[src/rtl/lamp_conflict_monitor.sv]
// ----------------------------------------------------------------------------
// lamp_conflict_monitor
// Safety stage between the light controller and the lamp drivers: passes legal
// lamp patterns, holds through illegal ones, latches a flashing-yellow fault.
// Optional dark (000) detection: define LAMP_MON_DARK_DET_EN.
// Revision: 1.0
// ----------------------------------------------------------------------------
`default_nettype none

module lamp_conflict_monitor #(
  parameter int INIT_CYCLES  = 4,
  parameter int FAULT_CYCLES = 3,
  parameter int FLASH_HALF   = 4
) (
  input  logic       clk,
  input  logic       reset,
  input  logic       red_in,
  input  logic       yellow_in,
  input  logic       green_in,
  input  logic       fault_clear,
  output logic       red_out,
  output logic       yellow_out,
  output logic       green_out,
  output logic       fault,
  output logic [1:0] fault_code
);

  typedef enum logic [1:0] {
    ST_INIT   = 2'd0,
    ST_NORMAL = 2'd1,
    ST_FAULT  = 2'd2
  } state_t;

  localparam logic [3:0] INIT_LAST  = 4'(INIT_CYCLES - 1);
  localparam logic [3:0] FAULT_LIM  = 4'(FAULT_CYCLES);
  localparam logic [3:0] FLASH_LAST = 4'(FLASH_HALF - 1);

  localparam logic [2:0] PAT_RED    = 3'b100;
  localparam logic [2:0] PAT_YELLOW = 3'b010;

  localparam logic [1:0] CODE_NONE     = 2'b00;
  localparam logic [1:0] CODE_CONFLICT = 2'b01;
`ifdef LAMP_MON_DARK_DET_EN
  localparam logic [1:0] CODE_DARK     = 2'b10;
`endif

  state_t     state_q, state_d;
  logic [3:0] init_cnt_q, init_cnt_d;
  logic [3:0] conf_cnt_q, conf_cnt_d;
  logic [3:0] flash_cnt_q, flash_cnt_d;
  logic       phase_q, phase_d;
  logic [2:0] last_q, last_d;
  logic [2:0] out_q, out_d;
  logic       fault_q, fault_d;
  logic [1:0] code_q, code_d;
`ifdef LAMP_MON_DARK_DET_EN
  logic [3:0] dark_cnt_q, dark_cnt_d;
`endif

  logic [2:0] pat_in;
  logic       is_conflict;
  logic       is_legal;

  assign pat_in      = {red_in, yellow_in, green_in};
  assign is_conflict = green_in & (red_in | yellow_in);
`ifdef LAMP_MON_DARK_DET_EN
  assign is_legal    = !is_conflict && (pat_in != 3'b000);
`else
  assign is_legal    = !is_conflict;
`endif

  always_comb begin
    state_d     = state_q;
    init_cnt_d  = init_cnt_q;
    conf_cnt_d  = conf_cnt_q;
    flash_cnt_d = flash_cnt_q;
    phase_d     = phase_q;
    last_d      = last_q;
    out_d       = out_q;
    fault_d     = fault_q;
    code_d      = code_q;
`ifdef LAMP_MON_DARK_DET_EN
    dark_cnt_d  = dark_cnt_q;
`endif

    case (state_q)
      ST_INIT: begin
        out_d      = PAT_RED;
        conf_cnt_d = 4'd0;
`ifdef LAMP_MON_DARK_DET_EN
        dark_cnt_d = 4'd0;
`endif
        if (init_cnt_q == INIT_LAST) begin
          state_d    = ST_NORMAL;
          init_cnt_d = 4'd0;
        end else begin
          init_cnt_d = init_cnt_q + 4'd1;
        end
      end

      ST_NORMAL: begin
        if (is_legal) begin
          out_d      = pat_in;
          last_d     = pat_in;
          conf_cnt_d = 4'd0;
`ifdef LAMP_MON_DARK_DET_EN
          dark_cnt_d = 4'd0;
`endif
        end else if (is_conflict) begin
          out_d      = last_q;
          conf_cnt_d = (conf_cnt_q == FAULT_LIM) ? conf_cnt_q : conf_cnt_q + 4'd1;
`ifdef LAMP_MON_DARK_DET_EN
          dark_cnt_d = 4'd0;
`endif
          if (conf_cnt_d == FAULT_LIM) begin
            state_d     = ST_FAULT;
            fault_d     = 1'b1;
            code_d      = CODE_CONFLICT;
            phase_d     = 1'b1;
            flash_cnt_d = 4'd0;
            out_d       = PAT_YELLOW;
          end
        end
`ifdef LAMP_MON_DARK_DET_EN
        else begin
          out_d      = last_q;
          conf_cnt_d = 4'd0;
          dark_cnt_d = (dark_cnt_q == FAULT_LIM) ? dark_cnt_q : dark_cnt_q + 4'd1;
          if (dark_cnt_d == FAULT_LIM) begin
            state_d     = ST_FAULT;
            fault_d     = 1'b1;
            code_d      = CODE_DARK;
            phase_d     = 1'b1;
            flash_cnt_d = 4'd0;
            out_d       = PAT_YELLOW;
          end
        end
`endif
      end

      ST_FAULT: begin
        // Clearing requires a sane controller pattern on the same edge.
        if (fault_clear && is_legal) begin
          state_d     = ST_INIT;
          init_cnt_d  = 4'd0;
          conf_cnt_d  = 4'd0;
          flash_cnt_d = 4'd0;
          phase_d     = 1'b0;
          last_d      = PAT_RED;
          out_d       = PAT_RED;
          fault_d     = 1'b0;
          code_d      = CODE_NONE;
`ifdef LAMP_MON_DARK_DET_EN
          dark_cnt_d  = 4'd0;
`endif
        end else begin
          if (flash_cnt_q == FLASH_LAST) begin
            phase_d     = ~phase_q;
            flash_cnt_d = 4'd0;
          end else begin
            flash_cnt_d = flash_cnt_q + 4'd1;
          end
          out_d = {1'b0, phase_d, 1'b0};
        end
      end

      default: begin
        state_d    = ST_INIT;
        init_cnt_d = 4'd0;
        out_d      = PAT_RED;
      end
    endcase
  end

  always_ff @(posedge clk) begin
    if (!reset) begin
      state_q     <= ST_INIT;
      init_cnt_q  <= 4'd0;
      conf_cnt_q  <= 4'd0;
      flash_cnt_q <= 4'd0;
      phase_q     <= 1'b0;
      last_q      <= PAT_RED;
      out_q       <= PAT_RED;
      fault_q     <= 1'b0;
      code_q      <= CODE_NONE;
`ifdef LAMP_MON_DARK_DET_EN
      dark_cnt_q  <= 4'd0;
`endif
    end else begin
      state_q     <= state_d;
      init_cnt_q  <= init_cnt_d;
      conf_cnt_q  <= conf_cnt_d;
      flash_cnt_q <= flash_cnt_d;
      phase_q     <= phase_d;
      last_q      <= last_d;
      out_q       <= out_d;
      fault_q     <= fault_d;
      code_q      <= code_d;
`ifdef LAMP_MON_DARK_DET_EN
      dark_cnt_q  <= dark_cnt_d;
`endif
    end
  end

  assign red_out    = out_q[2];
  assign yellow_out = out_q[1];
  assign green_out  = out_q[0];
  assign fault      = fault_q;
  assign fault_code = code_q;

endmodule

`default_nettype wire

[config.mk]
export PLATFORM = asap7
export DESIGN_NAME = lamp_conflict_monitor
export DESIGN_NICKNAME = d
export VERILOG_FILES = /design/src/rtl/lamp_conflict_monitor.sv
export SDC_FILE = /design/constraint.sdc
export NUM_CORES = 1
export LEC_CHECK = 0
export BUFFER_PORTS_ARGS = -buffer_cell BUFx2_ASAP7_75t_R
export CORE_MARGIN = 1
export CORE_UTILIZATION = 48
export CORNER = BC
export CTS_CLUSTER_SIZE = 8
export DETAILED_ROUTE_END_ITERATION = 12
export MAX_ROUTING_LAYER = M5
export PLACE_DENSITY_LB_ADDON = 0.1
export SYNTH_ARGS = -nofsm -noshare
export SYNTH_HDL_FRONTEND = slang
export SYNTH_SLANG_ARGS = --single-unit
[constraint.sdc]
# times in ps, capacitances in fF
create_clock -name clk -period 220 [get_ports clk]
set_clock_uncertainty 10 [all_clocks]
set_input_delay 55 -clock clk [delete_from_list [all_inputs] [get_ports clk]]
set_output_delay 55 -clock clk [all_outputs]
set_load 2 [all_outputs]
Word-level counts from Yosys, hierarchy flattened
Index checks and enable logic that the tools add are counted. W data, S select, Z words.

Bits in registers: 24. Latch bits: 0. RAM bits: 0. Bits in read-only memories: 0. Input bits: 6. Output and inout port bits: 6. Logic and storage cells: 71. Memories kept: 0.

$add $sub $neg: 3. Multiply operators: 0. Div/mod/pow operators: 0. Magnitude comparators: 0. Eq/ne operators: 11. Shift-type cells: 0. Muxes and demuxes: 33. Bitwise logic cells: 4. Reduce and logical (&&, ||, !) cells: 11.

Operators with widths (count): $mux W4 (8); $pmux W4 S3 (2); $eq A4 B2 Y1 const B (4); $mux W3 (5); $add A4 B1 Y4 const B (3); $mux W2 (6); $pmux W3 S2 (2); $ne A2 B2 Y1 const B (5); $pmux W4 S2 (1); $reduce_and A4 Y1 (2); $pmux W2 S3 (1); $reduce_and A3 Y1 (2); $mux W1 (5); $pmux W1 S2 (2); $pmux W2 S2 (1); $reduce_and A2 Y1 (2); $reduce_bool A3 Y1 (1); $eq A2 B1 Y1 const B (1); $eq A2 B2 Y1 const B (1); $logic_not A2 Y1 (1); $not A1 Y1 (2); $reduce_bool A2 Y1 (1); $and A1 B1 Y1 (1); $logic_and A1 B1 Y1 (1); 2 further kinds (2).

Logic depth before layout (Yosys ltp)
Gate-level depths: netlist of the first run.

Depth after elaboration: 6. Mapped depth: 7.

Worst setup path after synthesis of the first run
Ideal clock, no wire load.

Kind: input to register. Start: in red_in. End: reg flash_cnt_q[3]. Arrival time: 181.9 ps. Path slack: 13.0 ps. Cell stages on the path: 7. Buffers on the path: 2. Path through: BUFx6f -> OAI21x1 -> OR4x2 -> OA21x2 -> BUFx6f -> OAI21x1 -> AND3x2.

Cells in the longest elaborated chain, start to end: 6.

Ends and longest elaborated chain: from (decl) (RTL line 17) `input logic red_in,`; $or A1 B1 Y1 (*) (RTL line 65) `assign is_conflict = green_in & (red_in | yellow_in);`; $and A1 B1 Y1 (*) (RTL line 65); $logic_not A1 Y1 (RTL line 69) `assign is_legal = !is_conflict;`; $logic_and A1 B1 Y1 (RTL line 143) `if (fault_clear && is_legal) begin`; $mux W4 (RTL line 143); $pmux W4 S2 (RTL line 86) `case (state_q)`; to (signal assigned) (RTL line 193) `flash_cnt_q <= flash_cnt_d;`; to (decl) (RTL line 50) `logic [3:0] flash_cnt_q, flash_cnt_d;`.

Mark *: on every way between the ends. The rest lies on a longest branch, timed or not. A chain may end at the register's enable or synchronous reset.

Final worst setup path of the first run
Start: reg state_q[0]. End: reg last_q[0].

Cells in the longest elaborated chain, start to end: 3.

Ends and longest elaborated chain: from (decl) (RTL line 47) `state_t state_q, state_d;`; from (signal assigned) (RTL line 190) `state_q <= state_d;`; $eq A2 B1 Y1 / $eq A2 B2 Y1 (equally long branches) (RTL line 86); $ne A2 B2 Y1 (no source line) / $reduce_bool A2 Y1 (equally long branches); $reduce_and A3 Y1 (no source line); to (signal assigned) (RTL line 195) `last_q <= last_d;`; to (decl) (RTL line 52) `logic [2:0] last_q, last_d;`.

Several ways; a longest one is shown, not always the timed one.

==> results of run 1 <==
## layer usage
layer  up-vias  share of wire, %  GRT usage [%]
M1         517                 -              -
M2         664                43           12.5
M3          46                51           11.6
M4           7               4.3           1.32
M5           0               2.1           2.05
M6           0                 0              -
M7           -                 0              -
## how the worst min path moves through the flow
stage | from | end | slack (ps)
global placement | conf_cnt_q[2]$_SDFFE_PN0P_ | conf_cnt_q[2]$_SDFFE_PN0P_ | 35
floorplan | conf_cnt_q[2]$_SDFFE_PN0P_ | conf_cnt_q[2]$_SDFFE_PN0P_ | 32
CTS | green_in | out_q[0]$_SDFF_PN0_ | 23
finish | green_in | out_q[0]$_SDFF_PN0_ | 22
detailed placement | conf_cnt_q[2]$_SDFFE_PN0P_ | conf_cnt_q[2]$_SDFFE_PN0P_ | 35
global route | green_in | out_q[0]$_SDFF_PN0_ | 22
## critical path, delay by kind of cell, from the launching register on
family	cells	cell delay, ps
AO/OA/AOI/OAI	2	42
flip-flops	1	61
AND/OR/NAND/NOR	2	46
buffers and inverters	1	22
## sequential cells by signal, summed over array words and instances, names as in the netlist
| register | cells |
|---|---|
| flash_cnt_q | 4 |
| init_cnt_q | 4 |
| out_q | 3 |
| last_q | 3 |
| fault_code | 1 |
| phase_q | 1 |
| state_q | 2 |
| conf_cnt_q | 4 |
## layout by cell type (no fill, tap or decap), drive strengths merged, types with 2 or more instances in the layout
cell type,synthesis,final
OAI22,2,2
OR3,6,6
OR2,3,3
AND2,10,10
AO32,3,3
NAND2,8,8
BUF,9,17
OA211,5,5
AOI21,3,3
AND4,3,3
INV,21,21
OR4,3,3
AND3,15,15
AO21,9,9
OAI21,5,5
DFFHQN,22,22
OA21,13,13
NOR2,4,4
## cell usage after synthesis, types with 3 or more instances
cell and count:
OR2x2_ASAP7_75t_R 3, AND3x1_ASAP7_75t_R 13, DFFHQNx1_ASAP7_75t_R 22, OAI21x1_ASAP7_75t_R 5, NOR2x1_ASAP7_75t_R 4, INVx1_ASAP7_75t_R 20
BUFx2_ASAP7_75t_R 7, AND2x2_ASAP7_75t_R 10, AND4x1_ASAP7_75t_R 3, NAND2x1_ASAP7_75t_R 8, AOI21x1_ASAP7_75t_R 3, OA21x2_ASAP7_75t_R 13
OA211x2_ASAP7_75t_R 5, OR3x1_ASAP7_75t_R 6, AO21x1_ASAP7_75t_R 9, AO32x1_ASAP7_75t_R 3
## cell type report
| type | count | share of cell area [%] |
|---|---|---|
| flip-flops and latches | 22 | 33.1 |
| tie cells | 1 | 0.226 |
| repair buffers | 13 | 5.11 |
| well taps | 44 | 6.62 |
| clock buffers | 4 | 1.73 |
| inverters | 21 | 4.81 |
| multi-input cells | 95 | 48.4 |
## power breakdown
part	leakage [nW]	total [mW]	internal, mW	switching (mW)
clock network	0.217	0.0771	0.0296	0.0475
registers	3.54	0.176	0.165	0.0104
logic	8.51	0.0803	0.0396	0.0407
## metrics by stage
stage / std cells / area [µm²]
after global routing: 200 / 19.4
after floorplan: 148 / 17.6
final: 200 / 19.4
after detailed placement: 196 / 19.1
after CTS: 200 / 19.4
after global placement: 196 / 19.1
## cell families after synthesis
group | Yosys count | share of synthesized area [%]
AND/OR/NAND/NOR | 54 | 28.2
other | 1 | 0.249
XOR/XNOR | 1 | 0.912
buffers and inverters | 30 | 9.87
flip-flops | 22 | 36.5
AO/OA/AOI/OAI | 40 | 24.3
==> run_summary.xml, run 1 <==
<?xml version="1.0" encoding="UTF-8"?>
<metrics>
  <group name="sta">
    <metric name="final-setup-viol-count" unit="">0</metric>
    <metric name="finalWorstSetupSlack" unit="ps">30.6</metric>
    <metric name="hold-worst-slack" unit="ps">22.1</metric>
    <metric name="relSlewSlack" unit="%">81.1</metric>
    <metric name="fmax" unit="MHz">5280</metric>
    <metric name="layout_worst_path_cycle_share" unit="%">86.1</metric>
    <metric name="min_period" unit="ps">189</metric>
    <metric name="slew_viol_final" unit="">0</metric>
    <metric name="tns" unit="ps">0</metric>
    <metric name="grt_setup_unrepaired" unit="">no</metric>
    <metric name="worstMarginPinSlew" unit="ps">60.4</metric>
    <metric name="timing.final.hold_violations" unit="">0</metric>
  </group>
  <group name="die">
    <metric name="die_area" unit="µm²">64.8</metric>
    <metric name="die_w" unit="µm">8.05</metric>
    <metric name="placeableCoreArea" unit="µm²">35.6</metric>
    <metric name="rows" unit="">22</metric>
    <metric name="start_util" unit="%">49.4</metric>
    <metric name="design.portCount" unit="">12</metric>
    <metric name="die_height" unit="µm">8.05</metric>
  </group>
  <group name="synthesis">
    <metric name="postSynth.asyncResetShare" unit="%">0</metric>
    <metric name="syn-cell-area" unit="µm²">17.6</metric>
    <metric name="yosys_register_bits" unit="">22</metric>
    <metric name="synth_top_cells_by_area" unit="">DFFHQNx1_ASAP7_75t_R 36%, OA21x2_ASAP7_75t_R 7.5%, AND3x1_ASAP7_75t_R 6.5%</metric>
    <metric name="avgSynthCellArea" unit="µm²">0.119</metric>
    <metric name="ys.flop_type" unit="">DFFHQNx1_ASAP7_75t_R</metric>
    <metric name="post_synth_num_cell_types" unit="">26</metric>
    <metric name="yosys.area.top_type_share" unit="%">36.5</metric>
    <metric name="ys.warnings.count" unit="">1</metric>
    <metric name="synthCells" unit="">148</metric>
    <metric name="synthesized_net_count" unit="">154</metric>
    <metric name="synth_sequential_area_ratio" unit="%">36.5</metric>
    <metric name="yosysTopAreaCell" unit="">DFFHQNx1_ASAP7_75t_R</metric>
  </group>
  <group name="worst_setup_path">
    <metric name="crit_path_end_kind" unit="">register</metric>
    <metric name="worst_path_max_delay_cell" unit="">DFFHQNx1_ASAP7_75t_R</metric>
    <metric name="critical_path.max_stage_delay" unit="ps">61</metric>
    <metric name="worst_setup_path_startpoint" unit="">state_q[0]$_SDFFE_PN0P_</metric>
    <metric name="chain_of_cells_forming_the_critical_path" unit="">INVx1 -&gt; AND2x2 -&gt; OA21x2 -&gt; AND3x1 -&gt; OA21x2</metric>
    <metric name="regToRegSetupSlack" unit="ps">31</metric>
    <metric name="critPathKind" unit="">reg2reg</metric>
    <metric name="maximum_net_fanout_on_the_critical_path" unit="">9</metric>
    <metric name="endpoint" unit="">last_q[0]$_SDFFE_PN0P_</metric>
    <metric name="critical-path-top-cell-by-count" unit="">OA21x2_ASAP7_75t_R</metric>
    <metric name="wp_data_arrival" unit="ps">208</metric>
    <metric name="timing.critical_path.required" unit="ps">239</metric>
    <metric name="start_kind" unit="">register</metric>
    <metric name="critical_path.reg2reg.endpoint" unit="">last_q[0]$_SDFFE_PN0P_</metric>
    <metric name="worst_r2r_path_depth" unit="">5</metric>
    <metric name="r2r-start" unit="">state_q[0]$_SDFFE_PN0P_</metric>
  </group>
  <group name="cells_and_area">
    <metric name="final_core_util" unit="%">54.5</metric>
    <metric name="antennaDiodeCount" unit="">0</metric>
    <metric name="multi_input_comb_area" unit="µm²">9.39</metric>
    <metric name="post_route_cells_drive_above_1_share" unit="%">34.0</metric>
    <metric name="final_net_count" unit="">163</metric>
    <metric name="seq_area" unit="µm²">6.42</metric>
    <metric name="fillers" unit="">190</metric>
    <metric name="areaGrowthSynthToFinish" unit="%">10.3</metric>
  </group>
  <group name="run_status">
    <metric name="run_status" unit="">finished, final reports clean</metric>
  </group>
  <group name="grt">
    <metric name="pin_count_of_the_biggest_net_entering_global_routing" unit="">24</metric>
    <metric name="global_route.overflow_total" unit="">0</metric>
    <metric name="grt_first_pass_wirelength" unit="µm">485</metric>
    <metric name="groute.usage.overall" unit="%">7.37</metric>
    <metric name="via_count_of_the_first_global_routing_pass" unit="">1194</metric>
  </group>
  <group name="drt">
    <metric name="route.detailed.drc" unit="">0</metric>
    <metric name="wl_per_cell" unit="µm">1.40</metric>
    <metric name="via_count" unit="">1234</metric>
    <metric name="detailedRoute.firstPassIterationCount" unit="">2</metric>
    <metric name="detailed_routing_wirelength_on_m2" unit="µm">119</metric>
    <metric name="initialDrtViolationCount" unit="">39</metric>
    <metric name="dr_wl_m4" unit="µm">12</metric>
    <metric name="finalWirelength" unit="µm">280</metric>
    <metric name="drt.antenna.violating_nets" unit="">0</metric>
    <metric name="m3_length" unit="µm">142</metric>
    <metric name="detail_route.vias_per_cell" unit="">6.17</metric>
  </group>
  <group name="clock_tree">
    <metric name="setup_fix_buffers_added_after_clock_tree_synthesis" unit="">0</metric>
    <metric name="cts_buffer_depth" unit="">2</metric>
    <metric name="cts-htree-levels" unit="">1</metric>
    <metric name="clock_latency" unit="ps">35</metric>
    <metric name="clock_sink_count" unit="">22</metric>
    <metric name="tritoncts_clock_tree" unit="">done</metric>
    <metric name="cts_repair_resize_count" unit="">0</metric>
    <metric name="cts-root-buf" unit="">BUFx2_ASAP7_75t_R</metric>
    <metric name="tritoncts.num_buffers" unit="">3</metric>
    <metric name="clk_pin_slew_worst_setup_hold_paths" unit="ps">28</metric>
    <metric name="cts_hold_repair.buffers" unit="">0</metric>
  </group>
  <group name="min_path">
    <metric name="hold_path.class" unit="">in2reg</metric>
    <metric name="whs_path_depth" unit="">2</metric>
  </group>
  <group name="placed_design">
    <metric name="portBuffers" unit="">10</metric>
    <metric name="globalplace.congestion" unit="">0.500</metric>
    <metric name="placement.setup.worst_slack" unit="ps">10.7</metric>
    <metric name="hpwl" unit="µm">212</metric>
  </group>
  <group name="pwr">
    <metric name="pwr_per_cell_area" unit="nW/µm²">17200</metric>
    <metric name="max-vdd-ir-drop" unit="mV">3.48</metric>
    <metric name="power_leakage" unit="nW">12.3</metric>
    <metric name="fin_total_pwr" unit="mW">0.333</metric>
  </group>
  <group name="job">
    <metric name="max_cap_violations" unit="">0</metric>
  </group>
</metrics>
No activity file was read; power rests on OpenSTA's default activity.
==> run 2, diff against run 1 <==
--- a/config.mk
+++ b/config.mk
@@ -7,7 +7,7 @@
 export LEC_CHECK = 0
 export BUFFER_PORTS_ARGS = -buffer_cell BUFx2_ASAP7_75t_R
 export CORE_MARGIN = 1
-export CORE_UTILIZATION = 48
+export CORE_UTILIZATION = 40
 export CORNER = BC
 export CTS_CLUSTER_SIZE = 8
 export DETAILED_ROUTE_END_ITERATION = 12
==> run_summary.xml, run 2 (synthesis gave the netlist of run 1 again) <==
<?xml version="1.0" encoding="UTF-8"?>
<metrics>
  <group name="worst_setup_path">
    <metric name="critPathKind" unit="">reg2reg</metric>
    <metric name="crit_path_end_kind" unit="">register</metric>
    <metric name="maximum_net_fanout_on_the_critical_path" unit="">9</metric>
    <metric name="wp_data_arrival" unit="ps">197</metric>
    <metric name="timing.critical_path.required" unit="ps">238</metric>
    <metric name="start_kind" unit="">register</metric>
  </group>
  <group name="placed_design">
    <metric name="dpl.cell_count" unit="">201</metric>
    <metric name="globalplace.congestion" unit="">0.512</metric>
    <metric name="hpwl" unit="µm">239</metric>
    <metric name="portBuffers" unit="">10</metric>
  </group>
  <group name="drt">
    <metric name="detailedRoute.firstPassIterationCount" unit="">3</metric>
    <metric name="detail_route.vias_per_cell" unit="">5.81</metric>
    <metric name="finalWirelength" unit="µm">307</metric>
    <metric name="initialDrtViolationCount" unit="">9</metric>
    <metric name="dr_wl_m4" unit="µm">13</metric>
    <metric name="route.detailed.drc" unit="">0</metric>
    <metric name="drt.antenna.violating_nets" unit="">0</metric>
    <metric name="via_count" unit="">1185</metric>
    <metric name="m3_length" unit="µm">147</metric>
    <metric name="detailed_routing_wirelength_on_m2" unit="µm">137</metric>
    <metric name="wl_per_cell" unit="µm">1.50</metric>
  </group>
  <group name="clock_tree">
    <metric name="setup_fix_buffers_added_after_clock_tree_synthesis" unit="">0</metric>
    <metric name="cts-htree-levels" unit="">1</metric>
    <metric name="cts_repair_resize_count" unit="">0</metric>
    <metric name="cts_hold_repair.buffers" unit="">0</metric>
    <metric name="tritoncts_clock_tree" unit="">done</metric>
    <metric name="cts_buffer_depth" unit="">2</metric>
    <metric name="cts-root-buf" unit="">BUFx2_ASAP7_75t_R</metric>
    <metric name="clock_latency" unit="ps">35</metric>
    <metric name="clock_sink_count" unit="">22</metric>
    <metric name="clk_pin_slew_worst_setup_hold_paths" unit="ps">27</metric>
    <metric name="tritoncts.num_buffers" unit="">3</metric>
  </group>
  <group name="cells_and_area">
    <metric name="post_route_cells_drive_above_1_share" unit="%">34.0</metric>
    <metric name="layout_top_registers" unit="">conf_cnt_q x4, flash_cnt_q x4, init_cnt_q x4</metric>
    <metric name="areaGrowthSynthToFinish" unit="%">10.8</metric>
    <metric name="antennaDiodeCount" unit="">0</metric>
    <metric name="layout.cells.non_filler" unit="">204</metric>
    <metric name="final_net_count" unit="">164</metric>
    <metric name="final_common_cell" unit="">DFFHQNx1_ASAP7_75t_R</metric>
    <metric name="layout.cells.most_common_list" unit="">22 x DFFHQNx1_ASAP7_75t_R, 20 x INVx1_ASAP7_75t_R, 13 x OA21x2_ASAP7_75t_R, 13 x AND3x1_ASAP7_75t_R, 13 x BUFx2_ASAP7_75t_R</metric>
  </group>
  <group name="sta">
    <metric name="final-setup-viol-count" unit="">0</metric>
    <metric name="layout_worst_path_cycle_share" unit="%">81.7</metric>
    <metric name="timing.final.hold_violations" unit="">0</metric>
    <metric name="relSlewSlack" unit="%">85.9</metric>
    <metric name="slew_viol_final" unit="">0</metric>
    <metric name="worstMarginPinSlew" unit="ps">45.2</metric>
    <metric name="min_period" unit="ps">180</metric>
    <metric name="grt_setup_unrepaired" unit="">no</metric>
    <metric name="tns" unit="ps">0</metric>
    <metric name="fmax" unit="MHz">5560</metric>
  </group>
  <group name="die">
    <metric name="die_height" unit="µm">8.63</metric>
    <metric name="die_w" unit="µm">8.63</metric>
    <metric name="placeableCoreArea" unit="µm²">42.7</metric>
    <metric name="rows" unit="">24</metric>
    <metric name="start_util" unit="%">41.2</metric>
    <metric name="die_area" unit="µm²">74.5</metric>
    <metric name="design.portCount" unit="">12</metric>
  </group>
  <group name="grt">
    <metric name="pin_count_of_the_biggest_net_entering_global_routing" unit="">18</metric>
    <metric name="groute.usage.overall" unit="%">7.04</metric>
    <metric name="global_route.overflow_total" unit="">0</metric>
    <metric name="grt_first_pass_wirelength" unit="µm">518</metric>
    <metric name="via_count_of_the_first_global_routing_pass" unit="">1148</metric>
  </group>
  <group name="pwr">
    <metric name="seq_power_share" unit="%">54.4</metric>
    <metric name="power.switching" unit="mW">0.0971</metric>
    <metric name="max-vdd-ir-drop" unit="mV">2.96</metric>
    <metric name="pwr_per_cell_area" unit="nW/µm²">16500</metric>
    <metric name="power_leakage" unit="nW">12.2</metric>
    <metric name="clkPwrFrac" unit="%">19.7</metric>
    <metric name="combPwrFrac" unit="%">25.9</metric>
    <metric name="internal-power" unit="mW">0.224</metric>
    <metric name="proportion_of_total_power_due_to_net_switching" unit="%">30.2</metric>
  </group>
  <group name="job">
    <metric name="max_cap_violations" unit="">0</metric>
  </group>
  <group name="min_path">
    <metric name="hold_path.class" unit="">in2reg</metric>
  </group>
  <group name="run_status">
    <metric name="run_status" unit="">finished, final reports clean</metric>
  </group>
</metrics>
[run 2: cell types whose count changed in the layout (fill, tap and decap cells not counted)]
cell | previous run | this run
BUFx3_ASAP7_75t_R | 3 | 4
BUFx4f_ASAP7_75t_R | 1 | 0
[run 2: critical path, stage by stage (launching register included)]
cell and delay [ps]:
DFFHQNx1_ASAP7_75t_R 54, INVx1_ASAP7_75t_R 21, AND2x2_ASAP7_75t_R 26, OA21x2_ASAP7_75t_R 27, AND3x1_ASAP7_75t_R 19, OA21x2_ASAP7_75t_R 15
[run 2: per-layer routing]
layer  vias up  part of all wire, %  track usage (%)
M7           -                    0                -
M3          29                   48             10.5
M4           9                  4.2             1.47
M6           0                    0                -
M2         629                   45             12.4
M5           0                  2.6             1.94
M1         518                    -                -
[run 2: through the flow]
stage | utilization (%) | worst slack, ps | hold slack (ps) | cell area (µm²) | total power [mW]
floorplan | - | 13.0 | 32.2 | 17.6 | 0.253
global placement | 45.1 | 12.2 | 33.7 | 19.3 | 0.263
detailed placement | 45.1 | 11.2 | 35.1 | 19.3 | 0.264
CTS | 45.6 | 40.1 | 22.9 | 19.5 | 0.323
global route | 45.6 | 34.9 | 22.6 | 19.5 | 0.332
finish | 45.6 | 40.2 | 23.5 | 19.5 | 0.321
[run 2: path summary, 6_finish.rpt]
path	startpoint	to	slack (ps)	cells past startpoint
worst min register to register	conf_cnt_q[2]$_SDFFE_PN0P_	conf_cnt_q[2]$_SDFFE_PN0P_	36	1
worst max-delay path	state_q[0]$_SDFFE_PN0P_	last_q[0]$_SDFFE_PN0P_	40	5
worst min-delay path	green_in	out_q[0]$_SDFF_PN0_	23	2
worst max register to register	state_q[0]$_SDFFE_PN0P_	last_q[0]$_SDFFE_PN0P_	40	5
[run 2: layout make-up]
class,instances,area (µm²)
tie cells,1,0.0437
clock buffers,3,0.219
multi-input cells,95,9.39
repair buffers,14,1.08
inverters,21,0.933
well taps,48,1.40
fillers,231,23.2
flip-flops and latches,22,6.42
[run 2: power groups by stage]
stage / registers [mW] / clock network (mW) / logic [mW]
2_1_floorplan: 0.178 / 0 / 0.0751
3_3_place_gp: 0.181 / 0 / 0.0821
3_5_place_dp: 0.181 / 0 / 0.0828
4_1_cts: 0.175 / 0.0647 / 0.0834
5_1_grt: 0.176 / 0.0687 / 0.0873
6_report: 0.175 / 0.0632 / 0.0832
==> run 3, diff against run 2 <==
==> constraint.sdc (replaced) <==
# times in ps, capacitances in fF
create_clock -name clk -period 180 [get_ports clk]
set_clock_uncertainty 10 [all_clocks]
set_input_delay 45 -clock clk [delete_from_list [all_inputs] [get_ports clk]]
set_output_delay 45 -clock clk [all_outputs]
set_load 2 [all_outputs]
==> run_summary.xml, run 3 (synthesis gave the netlist of run 1 again) <==
<?xml version="1.0" encoding="UTF-8"?>
<metrics>
  <group name="pwr">
    <metric name="max-vdd-ir-drop" unit="mV">3.60</metric>
    <metric name="seq_power_share" unit="%">50.9</metric>
    <metric name="proportion_of_total_power_due_to_net_switching" unit="%">29.6</metric>
    <metric name="power_leakage" unit="nW">14.2</metric>
    <metric name="power.switching" unit="mW">0.124</metric>
    <metric name="fin_total_pwr" unit="mW">0.418</metric>
    <metric name="combPwrFrac" unit="%">26.3</metric>
    <metric name="pwr_per_cell_area" unit="nW/µm²">20100</metric>
    <metric name="internal-power" unit="mW">0.294</metric>
    <metric name="clkPwrFrac" unit="%">22.8</metric>
  </group>
  <group name="cells_and_area">
    <metric name="layout.cells.non_filler" unit="">219</metric>
    <metric name="fillers" unit="">230</metric>
    <metric name="seq_area" unit="µm²">6.43</metric>
    <metric name="final_common_cell" unit="">DFFHQNx1_ASAP7_75t_R</metric>
    <metric name="multi_input_comb_area" unit="µm²">9.39</metric>
    <metric name="layout.cells.most_common_list" unit="">21 x DFFHQNx1_ASAP7_75t_R, 20 x INVx1_ASAP7_75t_R, 18 x BUFx3_ASAP7_75t_R</metric>
    <metric name="final_core_util" unit="%">48.8</metric>
    <metric name="layout_top_registers" unit="">conf_cnt_q x4, flash_cnt_q x4, init_cnt_q x4</metric>
    <metric name="antennaDiodeCount" unit="">0</metric>
    <metric name="areaGrowthSynthToFinish" unit="%">18.5</metric>
    <metric name="post_route_cells_drive_above_1_share" unit="%">40.4</metric>
    <metric name="final_net_count" unit="">178</metric>
  </group>
  <group name="sta">
    <metric name="relSlewSlack" unit="%">87.6</metric>
    <metric name="final-setup-viol-count" unit="">0</metric>
    <metric name="min_period" unit="ps">174</metric>
    <metric name="slew_viol_final" unit="">0</metric>
    <metric name="timing.final.hold_violations" unit="">0</metric>
    <metric name="worstMarginPinSlew" unit="ps">39.6</metric>
    <metric name="fmax" unit="MHz">5750</metric>
    <metric name="tns" unit="ps">0</metric>
    <metric name="grt_setup_unrepaired" unit="">no</metric>
    <metric name="layout_worst_path_cycle_share" unit="%">96.7</metric>
    <metric name="hold-worst-slack" unit="ps">12.1</metric>
  </group>
  <group name="clock_tree">
    <metric name="cts_hold_repair.buffers" unit="">0</metric>
    <metric name="clk_pin_slew_worst_setup_hold_paths" unit="ps">30</metric>
    <metric name="cts-root-buf" unit="">BUFx2_ASAP7_75t_R</metric>
    <metric name="cts_buffer_depth" unit="">2</metric>
    <metric name="clock_latency" unit="ps">36</metric>
    <metric name="tritoncts_clock_tree" unit="">done</metric>
    <metric name="cts-htree-levels" unit="">1</metric>
    <metric name="clock_sink_count" unit="">22</metric>
    <metric name="tritoncts.num_buffers" unit="">3</metric>
  </group>
  <group name="worst_setup_path">
    <metric name="chain_of_cells_forming_the_critical_path" unit="">INVx1 -&gt; AND2x2 -&gt; OA21x2 -&gt; AND3x1 -&gt; OA21x2</metric>
    <metric name="crit_path_end_kind" unit="">register</metric>
    <metric name="maximum_net_fanout_on_the_critical_path" unit="">9</metric>
    <metric name="critical-path-top-cell-by-count" unit="">OA21x2_ASAP7_75t_R</metric>
    <metric name="wp_data_arrival" unit="ps">194</metric>
    <metric name="critPathKind" unit="">reg2reg</metric>
    <metric name="timing.critical_path.required" unit="ps">200</metric>
    <metric name="critical_path.max_stage_delay" unit="ps">52</metric>
    <metric name="worst_path_max_delay_cell" unit="">DFFHQNx2_ASAP7_75t_R</metric>
    <metric name="start_kind" unit="">register</metric>
  </group>
  <group name="grt">
    <metric name="groute.layer.m4.usage" unit="%">1.25</metric>
    <metric name="groute.usage.overall" unit="%">6.77</metric>
    <metric name="m3_track_utilization_from_global_routing" unit="%">9.94</metric>
    <metric name="global_route.overflow_total" unit="">0</metric>
    <metric name="grt_first_pass_wirelength" unit="µm">505</metric>
    <metric name="pin_count_of_the_biggest_net_entering_global_routing" unit="">15</metric>
    <metric name="gr-usage-m2" unit="%">12.0</metric>
    <metric name="grt-busiest-layer" unit="">M2</metric>
    <metric name="via_count_of_the_first_global_routing_pass" unit="">1190</metric>
  </group>
  <group name="drt">
    <metric name="drt.antenna.violating_nets" unit="">0</metric>
    <metric name="route.detailed.drc" unit="">0</metric>
    <metric name="finalWirelength" unit="µm">307</metric>
    <metric name="wl_per_cell" unit="µm">1.40</metric>
    <metric name="initialDrtViolationCount" unit="">26</metric>
    <metric name="detailedRoute.firstPassIterationCount" unit="">2</metric>
    <metric name="via_count" unit="">1265</metric>
    <metric name="detail_route.vias_per_cell" unit="">5.78</metric>
  </group>
  <group name="run_status">
    <metric name="run_status" unit="">finished, final reports clean</metric>
  </group>
  <group name="die">
    <metric name="start_util" unit="%">41.2</metric>
    <metric name="design.portCount" unit="">12</metric>
    <metric name="die_w" unit="µm">8.63</metric>
    <metric name="placeableCoreArea" unit="µm²">42.7</metric>
    <metric name="die_area" unit="µm²">74.5</metric>
    <metric name="rows" unit="">24</metric>
    <metric name="die_height" unit="µm">8.63</metric>
  </group>
  <group name="placed_design">
    <metric name="globalplace.congestion" unit="">0.533</metric>
    <metric name="hpwl" unit="µm">248</metric>
    <metric name="dpl.cell_count" unit="">214</metric>
    <metric name="portBuffers" unit="">10</metric>
  </group>
  <group name="job">
    <metric name="max_cap_violations" unit="">0</metric>
  </group>
  <group name="min_path">
    <metric name="hold_path.class" unit="">in2reg</metric>
  </group>
</metrics>
-- run 3: cell count changes in the layout (fill, tap and decap cells not counted) --
cell                  change
BUFx3_ASAP7_75t_R        +14
BUFx4f_ASAP7_75t_R        +1
DFFHQNx1_ASAP7_75t_R      -1
DFFHQNx2_ASAP7_75t_R      +1
-- run 3: through the flow --
stage | worst slack, ps | area (µm²)
2_1_floorplan | -14.6 | 17.7
3_3_place_gp | -10.3 | 20.4
3_5_place_dp | -12.5 | 20.4
4_1_cts | 0.194 | 20.7
5_1_grt | 0.397 | 20.8
6_report | 6.01 | 20.8
-- run 3: power groups by stage --
| stage | registers [mW] | logic, mW | clock network (mW) |
|---|---|---|---|
| finish | 0.213 | 0.110 | 0.0955 |
| global route | 0.214 | 0.115 | 0.103 |
| CTS | 0.213 | 0.108 | 0.0966 |
| detailed placement | 0.220 | 0.108 | 0 |
| global placement | 0.221 | 0.108 | 0 |
| floorplan | 0.218 | 0.0930 | 0 |
-- run 3: layout make-up --
class,count,share of cell area (%)
Timing Repair Buffer,28,11.1
Inverter,21,4.48
Tie cell,1,0.210
Clock buffer,4,1.61
Multi-Input combinational cell,95,45.1
Tap cell,48,6.72
Sequential cell,22,30.9
-- run 3: final timing paths --
path | end | slack (ps) | from | depth (start not counted)
worst max-delay path | last_q[0]$_SDFFE_PN0P_ | 6 | state_q[0]$_SDFFE_PN0P_ | 5
worst min-delay path | out_q[0]$_SDFF_PN0_ | 12 | green_in | 2
worst max register to register | last_q[0]$_SDFFE_PN0P_ | 6 | state_q[0]$_SDFFE_PN0P_ | 5
worst min register to register | last_q[2]$_SDFFE_PN1P_ | 37 | last_q[2]$_SDFFE_PN1P_ | 3
-- run 3: critical path, delay by kind of cell (launching register included) --
family,cells,cell delay (ps)
AOI/OAI and AO/OA,2,42
and+or+nand+nor,2,45
DFF,1,52
buffers and inverters,1,17
-- run 3: what timing repair did --
item | CTS | global route
gates resized for setup | 0 | 1
endpoints found under the setup margin | 0 | 2
setup buffers | 0 | 1
-- run 3: per-layer routing --
layer / up-vias / part of all wire (%) / wire, µm
M7: - / 0 / 0
M6: 0 / 0 / 0
M5: 0 / 3.3 / 10
M4: 9 / 6.2 / 19
M3: 47 / 48 / 146
M2: 662 / 43 / 131
M1: 547 / - / -
